File: src/rtl/tff_pkg.sv
// Shared definitions for the T-flip-flop modulo counter: direction encoding and toggle-vector helper.
// Pure package; no timing or flow control of its own.
package tff_pkg;
  localparam logic DIR_UP = 1'b1;
  localparam logic DIR_DN = 1'b0;

  // Widest counter the toggle helper supports; callers zero-extend and truncate.
  localparam int TFF_MAX_W = 64;

  function automatic logic [TFF_MAX_W-1:0] tff_toggle_vec(input logic [TFF_MAX_W-1:0] q,
                                                          input logic [TFF_MAX_W-1:0] nq);
    return q ^ nq;
  endfunction
endpackage

File: src/rtl/tff_mod_counter_if.sv
// Control and status bundle of the modulo counter; slave = counter, master = controller.
// Level signals sampled every clk edge, no handshake or backpressure.
interface tff_mod_counter_if #(
  parameter int WIDTH = 8
) ();
  logic             clr;
  logic             load;
  logic [WIDTH-1:0] load_val;
  logic             en;
  logic             up;
  logic [WIDTH-1:0] max_val;
  logic [WIDTH-1:0] q;
  logic             tc;
  logic             ovf;

  modport master (
    output clr, load, load_val, en, up, max_val,
    input  q, tc, ovf
  );

  modport slave (
    input  clr, load, load_val, en, up, max_val,
    output q, tc, ovf
  );
endinterface

File: src/rtl/tff_cell.sv
// One counter bit: T flip-flop, toggles on clk when t is high, async active-high reset to INIT.
// One-edge latency; no backpressure.
module tff_cell #(
  parameter logic INIT = 1'b0
) (
  input  logic clk,
  input  logic rst,
  input  logic t,
  output logic q
);
  always_ff @(posedge clk or posedge rst) begin
    if (rst) begin
      q <= INIT;
    end else if (t) begin
      q <= ~q;
    end
  end
endmodule

File: src/rtl/tff_mod_counter.sv
// Modulo up/down counter on a bank of T cells with clear/load, wrap-or-saturate, tc pulse and sticky ovf.
// Actions appear on q one clk edge after sampling; no backpressure, inputs are sampled every edge.
module tff_mod_counter
  import tff_pkg::*;
#(
  parameter int             WIDTH     = 8,
  parameter int             SATURATE  = 0,
  parameter logic [WIDTH-1:0] RESET_VAL = '0
) (
  input logic              clk,
  input logic              rst,
  tff_mod_counter_if.slave bus
);
  logic [WIDTH-1:0] q;
  logic [WIDTH-1:0] nq;
  logic [WIDTH-1:0] t;
  logic             bnd;
  logic             tc_r;
  logic             ovf_r;

  // Next state; priority clr > load > en > hold, and only the enabled count can raise a boundary.
  always_comb begin
    nq  = q;
    bnd = 1'b0;
    if (bus.clr) begin
      nq = '0;
    end else if (bus.load) begin
      nq = (bus.load_val > bus.max_val) ? bus.max_val : bus.load_val;
    end else if (bus.en) begin
      unique case (bus.up)
        DIR_UP: begin
          if (q < bus.max_val) begin
            nq = q + WIDTH'(1);
          end else begin
            bnd = 1'b1;
            nq  = (SATURATE != 0) ? bus.max_val : '0;
          end
        end
        DIR_DN: begin
          if (q > bus.max_val) begin
            nq = bus.max_val;
          end else if (q != '0) begin
            nq = q - WIDTH'(1);
          end else begin
            bnd = 1'b1;
            nq  = (SATURATE != 0) ? '0 : bus.max_val;
          end
        end
        default: nq = q;
      endcase
    end
  end

  assign t = WIDTH'(tff_toggle_vec(TFF_MAX_W'(q), TFF_MAX_W'(nq)));

  for (genvar i = 0; i < WIDTH; i++) begin : g_cell
    tff_cell #(.INIT(RESET_VAL[i])) u_cell (
      .clk (clk),
      .rst (rst),
      .t   (t[i]),
      .q   (q[i])
    );
  end

  always_ff @(posedge clk or posedge rst) begin
    if (rst) begin
      tc_r  <= 1'b0;
      ovf_r <= 1'b0;
    end else if (bus.clr) begin
      tc_r  <= 1'b0;
      ovf_r <= 1'b0;
    end else begin
      tc_r <= bnd;
      if (bnd) begin
        ovf_r <= 1'b1;
      end
    end
  end

  assign bus.q   = q;
  assign bus.tc  = tc_r;
  assign bus.ovf = ovf_r;
endmodule

File: src/flat_wrapper.sv
// flat-port wrapper written by rule: the top's interface ports become plain ports
module tff_mod_counter_flat import tff_pkg::*;
#(
  parameter int             WIDTH     = 8,
  parameter int             SATURATE  = 0,
  parameter logic [WIDTH-1:0] RESET_VAL = '0
)
  (clk, rst, bus_clr, bus_load, bus_load_val, bus_en, bus_up, bus_max_val, bus_q, bus_tc, bus_ovf);
  tff_mod_counter_if #(.WIDTH(WIDTH)) bus_i ();
  input logic clk;
  input logic rst;
  input wire logic [$bits(bus_i.clr)-1:0] bus_clr;
  input wire logic [$bits(bus_i.load)-1:0] bus_load;
  input wire logic [$bits(bus_i.load_val)-1:0] bus_load_val;
  input wire logic [$bits(bus_i.en)-1:0] bus_en;
  input wire logic [$bits(bus_i.up)-1:0] bus_up;
  input wire logic [$bits(bus_i.max_val)-1:0] bus_max_val;
  output wire logic [$bits(bus_i.q)-1:0] bus_q;
  output wire logic [$bits(bus_i.tc)-1:0] bus_tc;
  output wire logic [$bits(bus_i.ovf)-1:0] bus_ovf;
  assign bus_i.clr = bus_clr;
  assign bus_i.load = bus_load;
  assign bus_i.load_val = bus_load_val;
  assign bus_i.en = bus_en;
  assign bus_i.up = bus_up;
  assign bus_i.max_val = bus_max_val;
  assign bus_q = bus_i.q;
  assign bus_tc = bus_i.tc;
  assign bus_ovf = bus_i.ovf;
  tff_mod_counter #(.WIDTH(WIDTH), .SATURATE(SATURATE), .RESET_VAL(RESET_VAL)) u_core (.clk(clk), .rst(rst), .bus(bus_i));
endmodule
File: config.mk
export PLATFORM = ihp-sg13g2
export DESIGN_NAME = tff_mod_counter_flat
export DESIGN_NICKNAME = d
export VERILOG_FILES = /design/src/rtl/tff_pkg.sv /design/src/rtl/tff_mod_counter_if.sv /design/src/rtl/tff_cell.sv /design/src/rtl/tff_mod_counter.sv /design/src/flat_wrapper.sv
export SDC_FILE = /design/constraint.sdc
export NUM_CORES = 1
export LEC_CHECK = 0
export BUFFER_PORTS_ARGS = -buffer_cell sg13g2_buf_2
export CORE_MARGIN = 30
export CORE_UTILIZATION = 45
export CTS_CLUSTER_SIZE = 5
export DETAILED_ROUTE_END_ITERATION = 7
export GPL_ROUTABILITY_DRIVEN = 0
export PLACE_DENSITY_LB_ADDON = 0.2
export SETUP_SLACK_MARGIN = 0.2
export SLEW_MARGIN = 20
export SYNTH_ARGS = -nofsm -noshare
export SYNTH_HDL_FRONTEND = slang
export SYNTH_SLANG_ARGS = --single-unit
File: constraint.sdc
create_clock -name clk -period 1.95 [get_ports clk]
set_input_delay 0.585 -clock clk [delete_from_list [all_inputs] [get_ports clk]]
set_output_delay 0.585 -clock clk [all_outputs]
set_load 0.005 [all_outputs]
File: ihp-sg13g2_excerpts/config.mk
# Excerpt of ihp-sg13g2/config.mk
# The design's config.mk overrides what is set with ?=.
export DONT_USE_CELLS += \
sg13g2_lgcp_1 \
sg13g2_sighold \
sg13g2_slgcp_1 \
sg13g2_dfrbp_2
export IO_PLACER_V ?= Metal2
export IO_PLACER_H ?= Metal3
export CORE_MARGIN ?= 17.5
export PLACE_DENSITY ?= 0.65
export MIN_ROUTING_LAYER    ?= Metal2
export MAX_ROUTING_LAYER    ?= Metal5
File: ihp-sg13g2_excerpts/tech.lef
# Excerpt of ihp-sg13g2/lef/sg13g2_tech.lef
LAYER Metal2
  TYPE ROUTING ;
  DIRECTION VERTICAL ;
  PITCH 0.48 ;
  WIDTH 0.20 ;
END Metal2
LAYER Metal3
  TYPE ROUTING ;
  DIRECTION HORIZONTAL ;
  PITCH 0.42 ;
  WIDTH 0.20 ;
END Metal3
LAYER Metal4
  TYPE ROUTING ;
  DIRECTION VERTICAL ;
  PITCH 0.48 ;
  WIDTH 0.20 ;
END Metal4
LAYER Metal5
  TYPE ROUTING ;
  DIRECTION HORIZONTAL ;
  PITCH 0.42 ;
  WIDTH 0.20 ;
END Metal5
# Excerpt of ihp-sg13g2/lef/sg13g2_stdcell.lef
SITE CoreSite
  CLASS CORE ;
  SIZE 0.48 BY 3.78 ;
END CoreSite
File: ihp-sg13g2_excerpts/setRC.tcl
# Excerpt of ihp-sg13g2/setRC.tcl
# kohm/um and pF/um, for estimates until the routed wires are extracted.
set_layer_rc -layer Metal2 -resistance 2.53519E-03 -capacitance 1.69121E-04
set_layer_rc -layer Metal3 -resistance 1.54329E-03 -capacitance 1.82832E-04
set_layer_rc -layer Metal4 -resistance 6.31424E-04 -capacitance 1.66454E-04
set_layer_rc -layer Metal5 -resistance 6.84051E-04 -capacitance 8.57431E-05
set_wire_rc -signal -resistance 2.07259E-03 -capacitance 1.73072E-04
set_wire_rc -clock -resistance 2.48603E-03 -capacitance 1.44812E-04
File: ihp-sg13g2_excerpts/cells.lib
/* Excerpt of the cell library that the flow read, with its values unchanged. Cells: for some kinds
   of gate, the type with the most total area after synthesis of the first run. It also covers part
   of the worst setup path after synthesis of the first run. Some of that path's arcs have their
   delay table, in full. Of an arc's conditions, only those that set its delay on the path are kept.
   Other cells, attributes and tables are omitted. */
/* ihp-sg13g2/lib/sg13g2_stdcell_typ_1p20V_25C.lib */
library (sg13g2_stdcell_typ_1p20V_25C) {
  delay_model : table_lookup;
  capacitive_load_unit (1,pf);
  leakage_power_unit : "1pW";
  time_unit : "1ns";
  voltage_unit : "1V";
  nom_temperature : 25;
  nom_voltage : 1.2;
  operating_conditions (sg13g2_stdcell_typ_1p20V_25C) {
    process : 1;
    temperature : 25;
    voltage : 1.2;
  }
  lu_table_template (TIMING_DELAY_7x7ds1) {
    variable_1 : input_net_transition;
    variable_2 : total_output_net_capacitance;
  }
  cell (sg13g2_a21oi_1) {
    area : 9.072;
    cell_leakage_power : 114.477;
    pin (Y) {
      direction : "output";
      function : "!((A1*A2)+B1)";
    }
    pin (A1) {
      direction : "input";
      capacitance : 0.00301392;
    }
    pin (A2) {
      direction : "input";
      capacitance : 0.00304949;
    }
    pin (B1) {
      direction : "input";
      capacitance : 0.00287829;
    }
  }
  cell (sg13g2_a221oi_1) {
    area : 14.5152;
    pin (Y) {
      direction : "output";
      function : "!((A1*A2)+(B1*B2)+C1)";
      timing () {
        related_pin : "A1";
        timing_sense : negative_unate;
        timing_type : combinational;
        when : "(A2 * B1 * !B2 * !C1)";
        cell_rise (TIMING_DELAY_7x7ds1) {
          index_1 ("0.0186, 0.0966, 0.174, 0.3294, 0.6408, 1.263, 2.5074");
          index_2 ("0.001, 0.0234, 0.039, 0.0648, 0.108, 0.18, 0.3");
          values ( \
            "0.10679, 0.30735, 0.444921, 0.671691, 1.05128, 1.68375, 2.7378", \
            "0.135137, 0.3378, 0.475713, 0.703604, 1.08316, 1.71695, 2.77014", \
            "0.154811, 0.360753, 0.498959, 0.72667, 1.1073, 1.73988, 2.79421", \
            "0.183059, 0.401952, 0.541986, 0.770378, 1.15091, 1.784, 2.83895", \
            "0.219355, 0.471195, 0.61993, 0.854234, 1.2376, 1.87153, 2.92674", \
            "0.256057, 0.574737, 0.74316, 0.998888, 1.39894, 2.04265, 3.09675", \
            "0.29415, 0.717137, 0.92849, 1.22462, 1.67253, 2.3567, 3.43885" \
          );
        }
      }
    }
    pin (A1) {
      direction : "input";
      capacitance : 0.00296655;
    }
    pin (A2) {
      direction : "input";
      capacitance : 0.00300247;
    }
    pin (B1) {
      direction : "input";
      capacitance : 0.00292453;
    }
    pin (B2) {
      direction : "input";
      capacitance : 0.00302059;
    }
    pin (C1) {
      direction : "input";
      capacitance : 0.0028559;
    }
  }
  cell (sg13g2_buf_1) {
    area : 7.2576;
    cell_leakage_power : 110.317;
    pin (X) {
      direction : "output";
      function : "A";
    }
    pin (A) {
      direction : "input";
      capacitance : 0.00226339;
    }
  }
  cell (sg13g2_dfrbpq_1) {
    area : 48.9888;
    cell_leakage_power : 510.516;
    pin (Q) {
      direction : "output";
      function : "IQ";
    }
    pin (CLK) {
      direction : "input";
      capacitance : 0.00276968;
    }
    pin (D) {
      direction : "input";
      capacitance : 0.00141962;
    }
    pin (RESET_B) {
      direction : "input";
      capacitance : 0.00508666;
    }
    ff (IQ,IQN) {
      clear : "RESET_B'";
      clocked_on : "CLK";
      next_state : "D";
    }
  }
  cell (sg13g2_nand3_1) {
    area : 9.072;
    pin (Y) {
      direction : "output";
      function : "!(A*B*C)";
      timing () {
        related_pin : "A";
        timing_sense : negative_unate;
        timing_type : combinational;
        cell_fall (TIMING_DELAY_7x7ds1) {
          index_1 ("0.0186, 0.0966, 0.174, 0.3294, 0.6408, 1.263, 2.5074");
          index_2 ("0.001, 0.0234, 0.039, 0.0648, 0.108, 0.18, 0.3");
          values ( \
            "0.0439296, 0.180243, 0.273306, 0.426913, 0.684112, 1.11264, 1.82685", \
            "0.0694206, 0.217081, 0.310674, 0.464647, 0.722055, 1.15111, 1.86538", \
            "0.0856332, 0.252329, 0.347774, 0.502035, 0.759518, 1.18809, 1.90242", \
            "0.108146, 0.311207, 0.416124, 0.575859, 0.834069, 1.2623, 1.97746", \
            "0.140848, 0.401689, 0.527262, 0.708536, 0.98259, 1.41476, 2.12781", \
            "0.187646, 0.531913, 0.692326, 0.915855, 1.23504, 1.70455, 2.43509", \
            "0.254861, 0.712685, 0.926169, 1.21319, 1.61689, 2.17871, 2.99382" \
          );
        }
      }
    }
    pin (A) {
      direction : "input";
      capacitance : 0.00287977;
    }
    pin (B) {
      direction : "input";
      capacitance : 0.00300949;
    }
    pin (C) {
      direction : "input";
      capacitance : 0.00297917;
    }
  }
  cell (sg13g2_nor2_2) {
    area : 10.8864;
    pin (Y) {
      direction : "output";
      function : "!(A+B)";
      timing () {
        related_pin : "A";
        timing_sense : negative_unate;
        timing_type : combinational;
        cell_fall (TIMING_DELAY_7x7ds1) {
          index_1 ("0.0186, 0.0966, 0.174, 0.3294, 0.6408, 1.263, 2.5074");
          index_2 ("0.001, 0.0234, 0.039, 0.0648, 0.108, 0.18, 0.3");
          values ( \
            "0.0236448, 0.0508169, 0.0683908, 0.097183, 0.145152, 0.224997, 0.357875", \
            "0.0488899, 0.091966, 0.11369, 0.145627, 0.195128, 0.275196, 0.407952", \
            "0.0630889, 0.119788, 0.147083, 0.184969, 0.24015, 0.323685, 0.457255", \
            "0.0821447, 0.160538, 0.196736, 0.246165, 0.313683, 0.409898, 0.552432", \
            "0.107761, 0.21851, 0.269656, 0.336558, 0.427792, 0.549322, 0.718819", \
            "0.140389, 0.295625, 0.369342, 0.466302, 0.592059, 0.759088, 0.979223", \
            "0.180284, 0.392225, 0.497334, 0.637543, 0.821696, 1.05597, 1.36156" \
          );
        }
      }
    }
    pin (A) {
      direction : "input";
      capacitance : 0.00580332;
    }
    pin (B) {
      direction : "input";
      capacitance : 0.00560432;
    }
  }
  cell (sg13g2_o21ai_1) {
    area : 9.072;
    cell_leakage_power : 126.64;
    pin (Y) {
      direction : "output";
      function : "!((A1+A2)*B1)";
    }
    pin (A1) {
      direction : "input";
      capacitance : 0.00337155;
    }
    pin (A2) {
      direction : "input";
      capacitance : 0.0033406;
    }
    pin (B1) {
      direction : "input";
      capacitance : 0.00320963;
    }
  }
  cell (sg13g2_xnor2_1) {
    area : 14.5152;
    cell_leakage_power : 194.767;
    pin (Y) {
      direction : "output";
      function : "!(A^B)";
    }
    pin (A) {
      direction : "input";
      capacitance : 0.00562179;
    }
    pin (B) {
      direction : "input";
      capacitance : 0.00508831;
    }
  }
}
; Yosys cells after proc, flatten, opt, wreduce, memory -nomap -nowiden
; Index checks and enable logic that the tools add are counted.
[word_totals]
inputBits = 22
reg_bits = 10
[op_classes]
add_sub_neg = 2
bitwise = 10
reduce_logical = 2
muxes = 18
n_lt_le_gt_ge = 3
[op_table]
columns = cell, count
row1 = 2-to-1 mux 8 bit, 7
row2 = greater-than comparator 8 bit, 2
row3 = case mux 8 bit (2 select lines), 1
row4 = 2-to-1 mux 1 bit, 9
row5 = NOT 1 bit, 9
row6 = adder 8 x 1 -> 8 bit (second input constant), 1
row7 = less-than comparator 8 bit, 1
row8 = nonzero test 8 bit, 1
row9 = subtractor 8 x 1 -> 8 bit (second input constant), 1
row10 = bitwise XOR 8 bit, 1
row11 = case mux 1 bit (2 select lines), 1
row12 = nonzero test 2 bit, 1

; Depth between registers and ports, before layout
; Gate-level depths: netlist of the first run.
[depth]
ltp_word = 9
ltp_mapped = 9
ltp_nobuf = 7

; By module
; Synthesis of the first run repeated with hierarchy kept, for this count alone.
[hier_totals]
hier_cells = 256
hier_area_um2 = 3073.3
[modules_own_cells]
columns = mod, cells_per_inst, area_each_um2, instances
row1 = tff_mod_counter, 232, 2521.8, 1
row2 = tff_cell, 3, 68.9, 8

; Worst setup path before layout of the first run
; OpenSTA, ideal clock, no wires.
[synth_path]
kind = input to register
from = in bus_max_val[2]
to = reg u_core.g_cell[0].u_cell.q
path_buffers = 0
path_slack_ns = 0.222
stages = 7
setup_ns = 0.138
t_arrival_ns = 1.590
required_time_ns = 1.812
cell_sequence = nor2b_1 > nor4_2 > nand3_1 > a221oi_1 > nor2_2 > mux2_1 > a221oi_1
[synth_via]
elab_chain_len = 7
word_cells_on_any_way = 11
[synth_rtl]
columns = item, line
row1 = start: declaration, flat_wrapper.sv:17  ; input wire logic [$bits(bus_i.max_val)-1:0] bus_max_val;
row2 = greater-than comparator 8 bit or less-than comparator 8 bit (tied branches), "tff_mod_counter.sv:40, tff_mod_counter.sv:32"
row3 = 2-to-1 mux 8 bit (on tied branches), "tff_mod_counter.sv:40, tff_mod_counter.sv:32"
row4 = case mux 8 bit (2 select lines), tff_mod_counter.sv:30  ; unique case (bus.up)
row5 = 2-to-1 mux 8 bit, tff_mod_counter.sv:29  ; end else if (bus.en) begin
row6 = 2-to-1 mux 8 bit *, tff_mod_counter.sv:27  ; end else if (bus.load) begin
row7 = 2-to-1 mux 8 bit *, tff_mod_counter.sv:25  ; if (bus.clr) begin
row8 = bitwise XOR 8 bit *, tff_pkg.sv:12  ; return q ^ nq;
row9 = end signal: assignment, tff_cell.sv:15  ; q <= ~q;
row10 = end: declaration, tff_cell.sv:9  ; output logic q
; Every way passes the cells marked *; elsewhere a longest branch is shown, timed or not.
; A chain may end at the register's enable or synchronous reset.

; Worst setup path after layout of the first run
; Same ends and word-level chain as after synthesis.

; Cells and area after synthesis of the first run, for the excerpt's cell types
[synth_cells_by_type]
columns = lib_cell, count, total_area_um2
row1 = dfrbpq_1, 10, 489.9
row2 = a21oi_1, 30, 272.2
row3 = o21ai_1, 25, 226.8
row4 = a221oi_1, 12, 174.2
row5 = xnor2_1, 12, 174.2
row6 = buf_1, 14, 101.6
row7 = nand3_1, 3, 27.2
row8 = nor2_2, 1, 10.9
row9 = other types (23), 115, 1166.5
row10 = all cells, 222, 2643.5

; Slew, load and delay along the worst setup path after synthesis of the first run
; OpenSTA, ideal clock, no wires.
[synth_path_start]
kind = input to register
input_arrival_ns = 0.5850
[synth_arcs]
columns = lib_cell, arc, edges, input_transition_ns, fanout, output_load_pF, arc_delay_ns
row1 = nor2b_1, B_N -> Y, fall -> fall, 0.0000, 1, 0.0057, 0.0623
row2 = nor4_2, B -> Y, fall -> rise, 0.0314, 3, 0.0087, 0.1569
row3 = nand3_1, A -> Y, rise -> fall, 0.1356, 3, 0.0087, 0.1314
row4 = a221oi_1, A1 -> Y, fall -> rise, 0.1114, 5, 0.0177, 0.2901
row5 = nor2_2, A -> Y, rise -> fall, 0.2863, 4, 0.0145, 0.1204
row6 = mux2_1, S -> X, fall -> fall, 0.0833, 1, 0.0029, 0.1392
row7 = a221oi_1, B1 -> Y, fall -> rise, 0.0352, 1, 0.0014, 0.1048
[synth_path_end]
t_arrival_ns = 1.5901
required_time_ns = 1.8120
path_slack_ns = 0.2219

==> impl_metrics.json, run 1 <==
{
  "hp-class": "reg -> reg",
  "grt_pass1_wl_mm": 10.4,
  "first_global_vias": 1715,
  "clk_pin_slew_ns": 0.04,
  "synthMostInstantiatedCell": "a21oi_1",
  "gr-total-overflow": 0,
  "drv_slew": 0,
  "num_vias": 1666,
  "clock.fmax_ghz": 0.588,
  "die_area_um2": 18700,
  "cellLeakagePower_nw": 186,
  "worst_slew_margin_rel_pct": 89.2,
  "worstPathRequired_ns": 1.98,
  "syn_avg_cell_area_um2": 11.9,
  "crit_buf_inv": 1,
  "antenna_found_initial": 0,
  "dieWidth_um": 137,
  "core_um2": 5770,
  "synth_area_leaders": "dfrbpq_1, a21oi_1, o21ai_1",
  "clock_latency_ns": 0.17,
  "cap_violations": 0,
  "yosys_warnings": 1,
  "tightest_slew_ns": 0.270,
  "fp.dieH_um": 137,
  "yosys-top-cells-count": "a21oi_1, o21ai_1, inv_1",
  "slowest_delay_ns": 0.26,
  "fillers": 377,
  "htreeDepth": 1,
  "area_growth_pct": 10.3,
  "start_util_pct": 45.8,
  "cp_common_cell": "a221oi_1",
  "ys_ff_latch": 10,
  "ant_nets": 0,
  "multiInputGateArea_um2": 1840,
  "clock_sinks": 10,
  "finalClockSkew_ns": 0.00164,
  "synth.distinct_cells": 31,
  "crit_cells": 8,
  "whs_path_depth": 2,
  "yosys.area.top_type_share_pct": 18.5,
  "syn-cell-area_um2": 2640,
  "drt_iter0_drc": 60,
  "numCtsBuffers": 3,
  "num_rows": 20,
  "final_nets": 281,
  "r2r.worst_path.cells": 8,
  "dr.pass1.iters": 4,
  "power.density_nw_per_um2": 249,
  "track_usage_pct": 4.91,
  "arrival_ns": 1.73,
  "n_antenna_cell": 0,
  "cp_slowest_cell": "a221oi_1",
  "finalSetupViolations": 0,
  "ir_worst_vdd_mv": 1.62,
  "drv_fanout": 0,
  "postPlaceCellArea_um2": 2860,
  "min_period_ns": 1.70,
  "crit_family": "simple AND/OR/NAND/NOR gates",
  "status": "finished clean",
  "wl_per_cell_um": 25.8,
  "fin_setup_tns_ns": 0,
  "hold_violations": 0,
  "tap_cells": 0,
  "cts_tree": "built",
  "rsz0062_at_grt": "yes",
  "drt_wl_total_mm": 6.64,
  "drc": 0,
  "portBuffers": 31,
  "end_kind": "register",
  "final-seq-area_um2": 490,
  "ios": 32,
  "clk_path_buf_depth": 2,
  "stdcell_area_um2": 2920,
  "hpwl_mm": 5.51,
  "drive_gt1_share_pct": 15.6,
  "synth.largest_area_cell": "dfrbpq_1",
  "synth_nets": 244,
  "grt_max_degree": 9,
  "via_per_inst": 6.48,
  "synth-seq-area-share_pct": 18.5,
  "synthCells": 222,
  "critPathMaxFanout": 5,
  "clockRootBuffer": "buf_4",
  "synth_flop_cell": "dfrbpq_1",
  "crit_chain": "buf_2 -> nor2b_1 -> nor4_2 -> nand3_1 -> a221oi_1 -> nor2_2 -> mux2_1 -> a221oi_1",
  "worstSetupPathType": "in -> reg",
  "finalCritPeriodShare_pct": 87.2,
  "crit_path_start_kind": "input pin"
}
==> metrics by stage <==
stage	hold WS (ns)	util, %	setup WS, ns	instances	total power [mW]
after global routing	0.332	50.5	0.167	257	0.771
final	0.294	50.5	0.251	257	0.725
after CTS	0.299	50.3	0.236	256	0.724
after global placement	0.279	49.5	0.0692	253	0.621
after detailed placement	0.285	49.5	0.0598	253	0.618
after floorplan	0.271	-	0.222	222	0.542
==> cells by family after synthesis <==
family                    Yosys count  synth area share (%)
AOI/OAI and AO/OA                  76                  29.6
DFF                                10                  18.5
and+or+nand+nor                    77                  28.1
muxes                               4                  2.75
xor gates and xnor gates           16                  8.79
buffers and inverters              39                  12.2
==> metal layers <==
layer   vias up  routed length [um]  global-route usage [%]
Metal5        -                   0                       0
Metal3       26                3430                    8.91
Metal4        0                 115                   0.228
Metal1      865                   -                       -
Metal2      775                3100                    10.7
==> layout make-up <==
cell class | instances | share of cell area (%)
Sequential cell | 10 | 16.8
Timing Repair Buffer | 55 | 15.7
Clock buffer | 3 | 1.49
Inverter | 16 | 2.99
Multi-Input combinational cell | 173 | 63.0
==> tightest hold or removal path, cell delays in order (launching register included) <==
cell and delay, ns:
dfrbpq_1 0.18, inv_1 0.04, a21oi_1 0.05
==> layout by cell type (no fill, tap or decap), types with 4 or more instances in the layout <==
cell type | synthesis | layout
buf_2 | 5 | 32
and4_1 | 5 | 5
buf_1 | 14 | 23
a21o_1 | 6 | 6
nor3_1 | 8 | 7
nand2_1 | 11 | 11
a21oi_1 | 30 | 30
inv_1 | 16 | 16
nor2_1 | 9 | 9
nor2b_1 | 9 | 9
a221oi_1 | 12 | 12
mux2_1 | 4 | 4
nand2b_1 | 10 | 10
nor4_1 | 6 | 6
xor2_1 | 4 | 4
o21ai_1 | 25 | 25
xnor2_1 | 12 | 12
dfrbpq_1 | 10 | 10
==> registers in the layout (all words and copies together) (netlist names) <==
signal	flops
u_core.g_cell.u_cell.q	8
u_core.bus.ovf	1
u_core.bus.tc	1
==> final timing paths <==
check,slack (ns),from,endpoint
setup / recovery,0.25,bus_max_val[2],u_core.g_cell[0].u_cell.q
hold / removal,0.29,u_core.bus.ovf,u_core.bus.ovf
setup reg to reg,0.38,u_core.g_cell[3].u_cell.q,u_core.g_cell[0].u_cell.q
hold reg to reg,0.29,u_core.bus.ovf,u_core.bus.ovf
max in group asynchronous,0.97,rst,u_core.g_cell[2].u_cell.q
min in group asynchronous,0.73,rst,u_core.g_cell[7].u_cell.q
==> power breakdown <==
group | total (mW) | internal (mW) | switching, mW
Sequential | 0.317 | 0.301 | 0.0160
Combinational | 0.304 | 0.131 | 0.173
Clock | 0.104 | 0.0565 | 0.0472
==> what timing repair did <==
action                                  CTS  global route
resized for setup                         0             1
setup buffers                             0             1
hold buffers                              0             0
endpoints found under the setup margin    0             6
Power figures use the tool's default switching activity.
==> run 2: changes to the inputs <==
--- a/config.mk
+++ b/config.mk
@@ -11,7 +11,9 @@
 export CTS_CLUSTER_SIZE = 5
 export DETAILED_ROUTE_END_ITERATION = 7
 export GPL_ROUTABILITY_DRIVEN = 0
+export GPL_TIMING_DRIVEN = 0
 export PLACE_DENSITY_LB_ADDON = 0.2
+export RECOVER_POWER = 25
 export SETUP_SLACK_MARGIN = 0.2
 export SLEW_MARGIN = 20
 export SYNTH_ARGS = -nofsm -noshare
==> run 2 against run 1 <==
  * Utilization rose by 8.4 points
  * First-iteration DRC count grew 98%
  * Maximum frequency is 1.5% lower
  * Wire length is 2.6% higher
  * Setup slack got worse by 0.025 ns
  * Flip-flop and latch count unchanged
  * Die area unchanged
==> impl_metrics.json, run 2 (same netlist as run 1, synthesis figures left out) <==
{
  "clk_path_buf_depth": 2,
  "die_area_um2": 18700,
  "antenna_found_initial": 0,
  "r2r_slack_ns": 0.28,
  "fillers": 357,
  "gr-total-overflow": 0,
  "tap_cells": 0,
  "r2r-start": "u_core.g_cell[2].u_cell.q",
  "cellLeakagePower_nw": 164,
  "ant_nets": 0,
  "clockRootBuffer": "buf_4",
  "multiInputGateArea_um2": 1870,
  "clock.fmax_ghz": 0.580,
  "htreeDepth": 1,
  "area_growth_pct": 28.6,
  "dr.pass1.iters": 4,
  "drt_wl_total_mm": 6.81,
  "num_rows": 20,
  "whs_ns": 0.290,
  "dieWidth_um": 137,
  "n_antenna_cell": 0,
  "worst_slew_margin_rel_pct": 89.2,
  "hp-class": "reg -> reg",
  "worstSetupPathType": "in -> reg",
  "crit_path_start": "bus_max_val[7]",
  "end_kind": "register",
  "numCtsBuffers": 3,
  "num_vias": 1773,
  "tightest_slew_ns": 0.272,
  "min_period_ns": 1.72,
  "drive_gt1_share_pct": 21.8,
  "clock_sinks": 10,
  "cap_violations": 0,
  "power.density_nw_per_um2": 231,
  "start_util_pct": 45.8,
  "worstPathRequired_ns": 1.96,
  "wl_metal3_mm": 3.18,
  "crit_path_end": "u_core.g_cell[5].u_cell.q",
  "wl_metal2_mm": 3.41,
  "drt_iter0_drc": 119,
  "hold_violations": 0,
  "drv_fanout": 0,
  "layout.cells.most_common": "buf_1",
  "grt_pass1_wl_mm": 10.2,
  "largest_reg_flops": 8,
  "final_nets": 309,
  "critPathMaxFanout": 7,
  "postPlaceCellArea_um2": 3000,
  "finalSetupViolations": 0,
  "via_per_inst": 6.22,
  "cts_tree": "built",
  "arrival_ns": 1.73,
  "largest-register": "u_core.g_cell.u_cell.q",
  "rsz0062_at_grt": "yes",
  "grt_max_degree": 9,
  "finalClockSkew_ns": 0.000807,
  "crit_path_start_kind": "input pin",
  "stdcell_area_um2": 3400,
  "r2r_end": "u_core.g_cell[5].u_cell.q",
  "ir_worst_vdd_mv": 1.82,
  "drv_slew": 0,
  "final-seq-area_um2": 490,
  "status": "finished clean",
  "r2r.worst_path.cells": 9,
  "fp.dieH_um": 137,
  "portBuffers": 29,
  "first_global_vias": 1740,
  "dr_wl_metal4_um": 217,
  "drc": 0,
  "clock_latency_ns": 0.16,
  "finalCritPeriodShare_pct": 88.4,
  "clk_pin_slew_ns": 0.04,
  "core_um2": 5770,
  "wl_per_cell_um": 23.9,
  "hpwl_mm": 5.33,
  "dp.cells": 264,
  "fin_cells": 285,
  "track_usage_pct": 4.79,
  "final_cell_mix": "buf_1, buf_2, a21oi_1",
  "ios": 32
}
-- run 2: cell count changes in the layout (fill, tap and decap cells not counted), sizes merged --
cell	change
buf	+28
-- run 2: layout make-up --
cell class / instances / share of cell area (%)
buffer: 23 / 8.44
multi-input combinational: 173 / 55.0
clock buffer: 3 / 1.28
sequential: 10 / 14.4
timing repair buffer: 60 / 17.8
inverter: 16 / 3.10
-- run 2: power breakdown --
group          internal, mW  switching (mW)  total (mW)
Clock                0.0563          0.0390      0.0954
Sequential            0.301         0.00795       0.309
Combinational         0.184           0.197       0.381
Total                 0.541           0.244       0.785
-- run 2: worst max-delay path, cell delays in order --
cell and delay (ns):
buf_16 0.05, buf_16 0.06, nor2b_2 0.04, a221oi_1 0.13
nand2_1 0.08, o21ai_1 0.13, buf_2 0.12, and2_2 0.11
buf_8 0.08, mux2_1 0.16, a221oi_1 0.19
-- run 2: repair_timing --
item | CTS | global route
pin swaps | 9 | 10
gates resized for setup | 12 | 20
gates cloned | 0 | 0
setup endpoints to repair | 10 | 10
hold buffers | 0 | 0
setup buffers | 9 | 9
-- run 2: layer usage --
metal	part of all wire, %	track usage (%)
Metal2	50	11.6
Metal3	47	8.02
Metal4	3.2	0
Metal5	0	0
-- run 2: stage by stage --
step	utilization (%)	setup TNS (ns)	setup slack, ns	total power, mW
3_5_place_dp	52.0	-1.24	-0.234	0.639
3_3_place_gp	50.4	-0.467	-0.154	0.630
6_report	58.9	0	0.225	0.785
2_1_floorplan	-	0	0.222	0.542
4_1_cts	54.9	0	0.200	0.754
5_1_grt	58.9	0	0.115	0.825
-- run 2: worst min path at each step --
stage,endpoint,cells past startpoint,start
floorplan,u_core.bus.ovf,2,u_core.bus.ovf
global placement,u_core.bus.ovf,2,u_core.bus.ovf
detailed placement,u_core.bus.ovf,2,u_core.bus.ovf
CTS,u_core.bus.ovf,2,u_core.bus.ovf
global route,u_core.bus.ovf,2,u_core.bus.ovf
finish,u_core.bus.ovf,2,u_core.bus.ovf
==> run 3: changes to the inputs <==
--- a/config.mk
+++ b/config.mk
@@ -6,8 +6,10 @@
 export NUM_CORES = 1
 export LEC_CHECK = 0
 export BUFFER_PORTS_ARGS = -buffer_cell sg13g2_buf_2
+export CELL_PAD_IN_SITES_DETAIL_PLACEMENT = 1
+export CELL_PAD_IN_SITES_GLOBAL_PLACEMENT = 1
 export CORE_MARGIN = 30
-export CORE_UTILIZATION = 45
+export CORE_UTILIZATION = 43
 export CTS_CLUSTER_SIZE = 5
 export DETAILED_ROUTE_END_ITERATION = 7
 export GPL_ROUTABILITY_DRIVEN = 0
==> run 3 against run 2 <==
  * Wire length increased by 9.0%
  * Register-to-register slack better by 0.02 ns
  * Clock power rose by 2.6%
  * Flip-flop and latch count did not move
  * Cell count unchanged
  * Via count rose by 1.7%
  * Critical path depth did not move
  * Hold slack about the same
  * Sequential share of layout area increased by 0.19 points
  * Critical endpoint is now u_core.g_cell[1].u_cell.q
==> impl_metrics.json, run 3 (same netlist as run 1, synthesis figures left out) <==
{
  "cp_slowest_cell": "a221oi_1",
  "end_kind": "register",
  "min_period_ns": 1.70,
  "worstPathRequired_ns": 1.96,
  "clock_latency_ns": 0.17,
  "final_nets": 309,
  "dr_wl_metal4_um": 153,
  "clockRootBuffer": "buf_4",
  "power.density_nw_per_um2": 237,
  "finalClockSkew_ns": 0.000496,
  "cts_tree": "built",
  "drt_iter0_drc": 91,
  "drc": 0,
  "crit_buf_inv": 4,
  "finalSetupViolations": 0,
  "num_rows": 20,
  "final-seq-area_um2": 490,
  "via_per_inst": 6.33,
  "largest_reg_flops": 8,
  "htreeDepth": 1,
  "track_usage_pct": 4.91,
  "cellLeakagePower_nw": 143,
  "tap_cells": 0,
  "dieWidth_um": 138,
  "crit_chain": "buf_8 -> buf_8 -> nor2b_2 -> a221oi_1 -> nand2_1 -> o21ai_1 -> buf_2 -> and2_1 -> buf_8 -> mux2_1 -> a221oi_1",
  "wl_metal2_mm": 4.08,
  "grtUsagemetal2_pct": 12.5,
  "cp_common_cell": "buf_8",
  "hold_buffers": 0,
  "rsz0062_at_grt": "yes",
  "slowest_delay_ns": 0.19,
  "postPlaceCellArea_um2": 3000,
  "drt_wl_total_mm": 7.42,
  "setup_ws_ns": 0.252,
  "grt_pass1_wl_mm": 11.1,
  "dr.pass1.iters": 4,
  "finalCritPeriodShare_pct": 87.1,
  "drive_gt1_share_pct": 23.2,
  "die_area_um2": 19200,
  "num_vias": 1804,
  "gr-total-overflow": 0,
  "hpwl_mm": 5.84,
  "post-route-util_pct": 57.1,
  "stdcell_area_um2": 3350,
  "critPathMaxFanout": 6,
  "wl_per_cell_um": 26.0,
  "clk_path_buf_depth": 2,
  "power_mw": 0.797,
  "clk_pin_slew_ns": 0.04,
  "drv_slew": 0,
  "hp-class": "reg -> reg",
  "worstSetupPathType": "in -> reg",
  "antenna_found_initial": 0,
  "multiInputGateArea_um2": 1870,
  "status": "finished clean",
  "cap_violations": 0,
  "ant_nets": 0,
  "first_global_vias": 1838,
  "final_cell_mix": "buf_2, buf_1, a21oi_1",
  "area_growth_pct": 26.9,
  "clock.fmax_ghz": 0.589,
  "grt_use_metal4_pct": 0,
  "numCtsBuffers": 3,
  "crit_family": "compound AO/OA/AOI/OAI gates",
  "crit_path_start_kind": "input pin",
  "arrival_ns": 1.71,
  "start_util_pct": 45.0,
  "drv_fanout": 0,
  "core_um2": 5880,
  "n_antenna_cell": 0,
  "ios": 32,
  "grt_busiest_layer": "Metal2",
  "largest-register": "u_core.g_cell.u_cell.q",
  "fp.dieH_um": 138,
  "layout.cells.most_common": "buf_2",
  "portBuffers": 29,
  "tightest_slew_ns": 0.274,
  "clock_sinks": 10,
  "pre_cts_slack_ns": -0.265,
  "fillers": 472,
  "grt_use_metal3_pct": 7.64,
  "whs_ns": 0.289,
  "grt_max_degree": 9,
  "hold_violations": 0,
  "worst_slew_margin_rel_pct": 89.1,
  "wl_metal3_mm": 3.19,
  "ir_worst_vdd_mv": 1.69
}
run 3: cell count changes in the layout (fill, tap and decap cells not counted), moves of 2 or more:
| cell | delta |
|---|---|
| buf_2 | +4 |
| buf_8 | +2 |
| buf_16 | -2 |
| buf_1 | -4 |
run 3: timing repair:
action	4_1_cts	5_1_grt
gates resized for setup	13	18
setup buffers	10	8
setup endpoints to repair	10	10
hold endpoints to repair	0	0
pin swaps	10	14
run 3: final timing paths:
path | from | slack [ns] | cells after the start | to
max | bus_max_val[7] | 0.25 | 11 | u_core.g_cell[1].u_cell.q
min | u_core.bus.ovf | 0.29 | 2 | u_core.bus.ovf
max reg2reg | u_core.g_cell[4].u_cell.q | 0.30 | 10 | u_core.g_cell[4].u_cell.q
min reg2reg | u_core.bus.ovf | 0.29 | 2 | u_core.bus.ovf
max in group asynchronous | rst | 0.98 | 3 | u_core.g_cell[0].u_cell.q
min in group asynchronous | rst | 0.67 | 2 | u_core.g_cell[3].u_cell.q
run 3: power breakdown:
group / internal [mW] / switching [mW]
logic: 0.186 / 0.204
registers: 0.301 / 0.00756
clock network: 0.0563 / 0.0415
total: 0.544 / 0.253
run 3: per-stage QoR:
stage                     cells  TNS, ns
after floorplan             222        0
after global placement      251   -0.612
after detailed placement    264    -1.52
after CTS                   277        0
after global routing        285        0
final                       285        0
run 3: layout make-up:
| class | instances | area share [%] |
|---|---|---|
| buffer | 23 | 7.95 |
| clock buffer | 3 | 1.30 |
| timing repair buffer | 60 | 17.5 |
| multi-input combinational | 173 | 55.7 |
| sequential | 10 | 14.6 |
| inverter | 16 | 2.92 |
run 3: worst register-to-register path, stage delays in order, from the launching register on:
cell	delay (ns)
dfrbpq_1	0.18
buf_1	0.09
buf_1	0.19
xnor2_1	0.15
nand4_1	0.16
buf_4	0.12
a21o_1	0.11
a21o_1	0.16
nand2b_2	0.08
a21oi_1	0.08
a221oi_1	0.18
run 3: layer usage:
layer	share of wire (%)	up-vias
Metal3	43	32
Metal2	55	850
Metal5	0	-
Metal4	2.1	0
Metal1	-	922
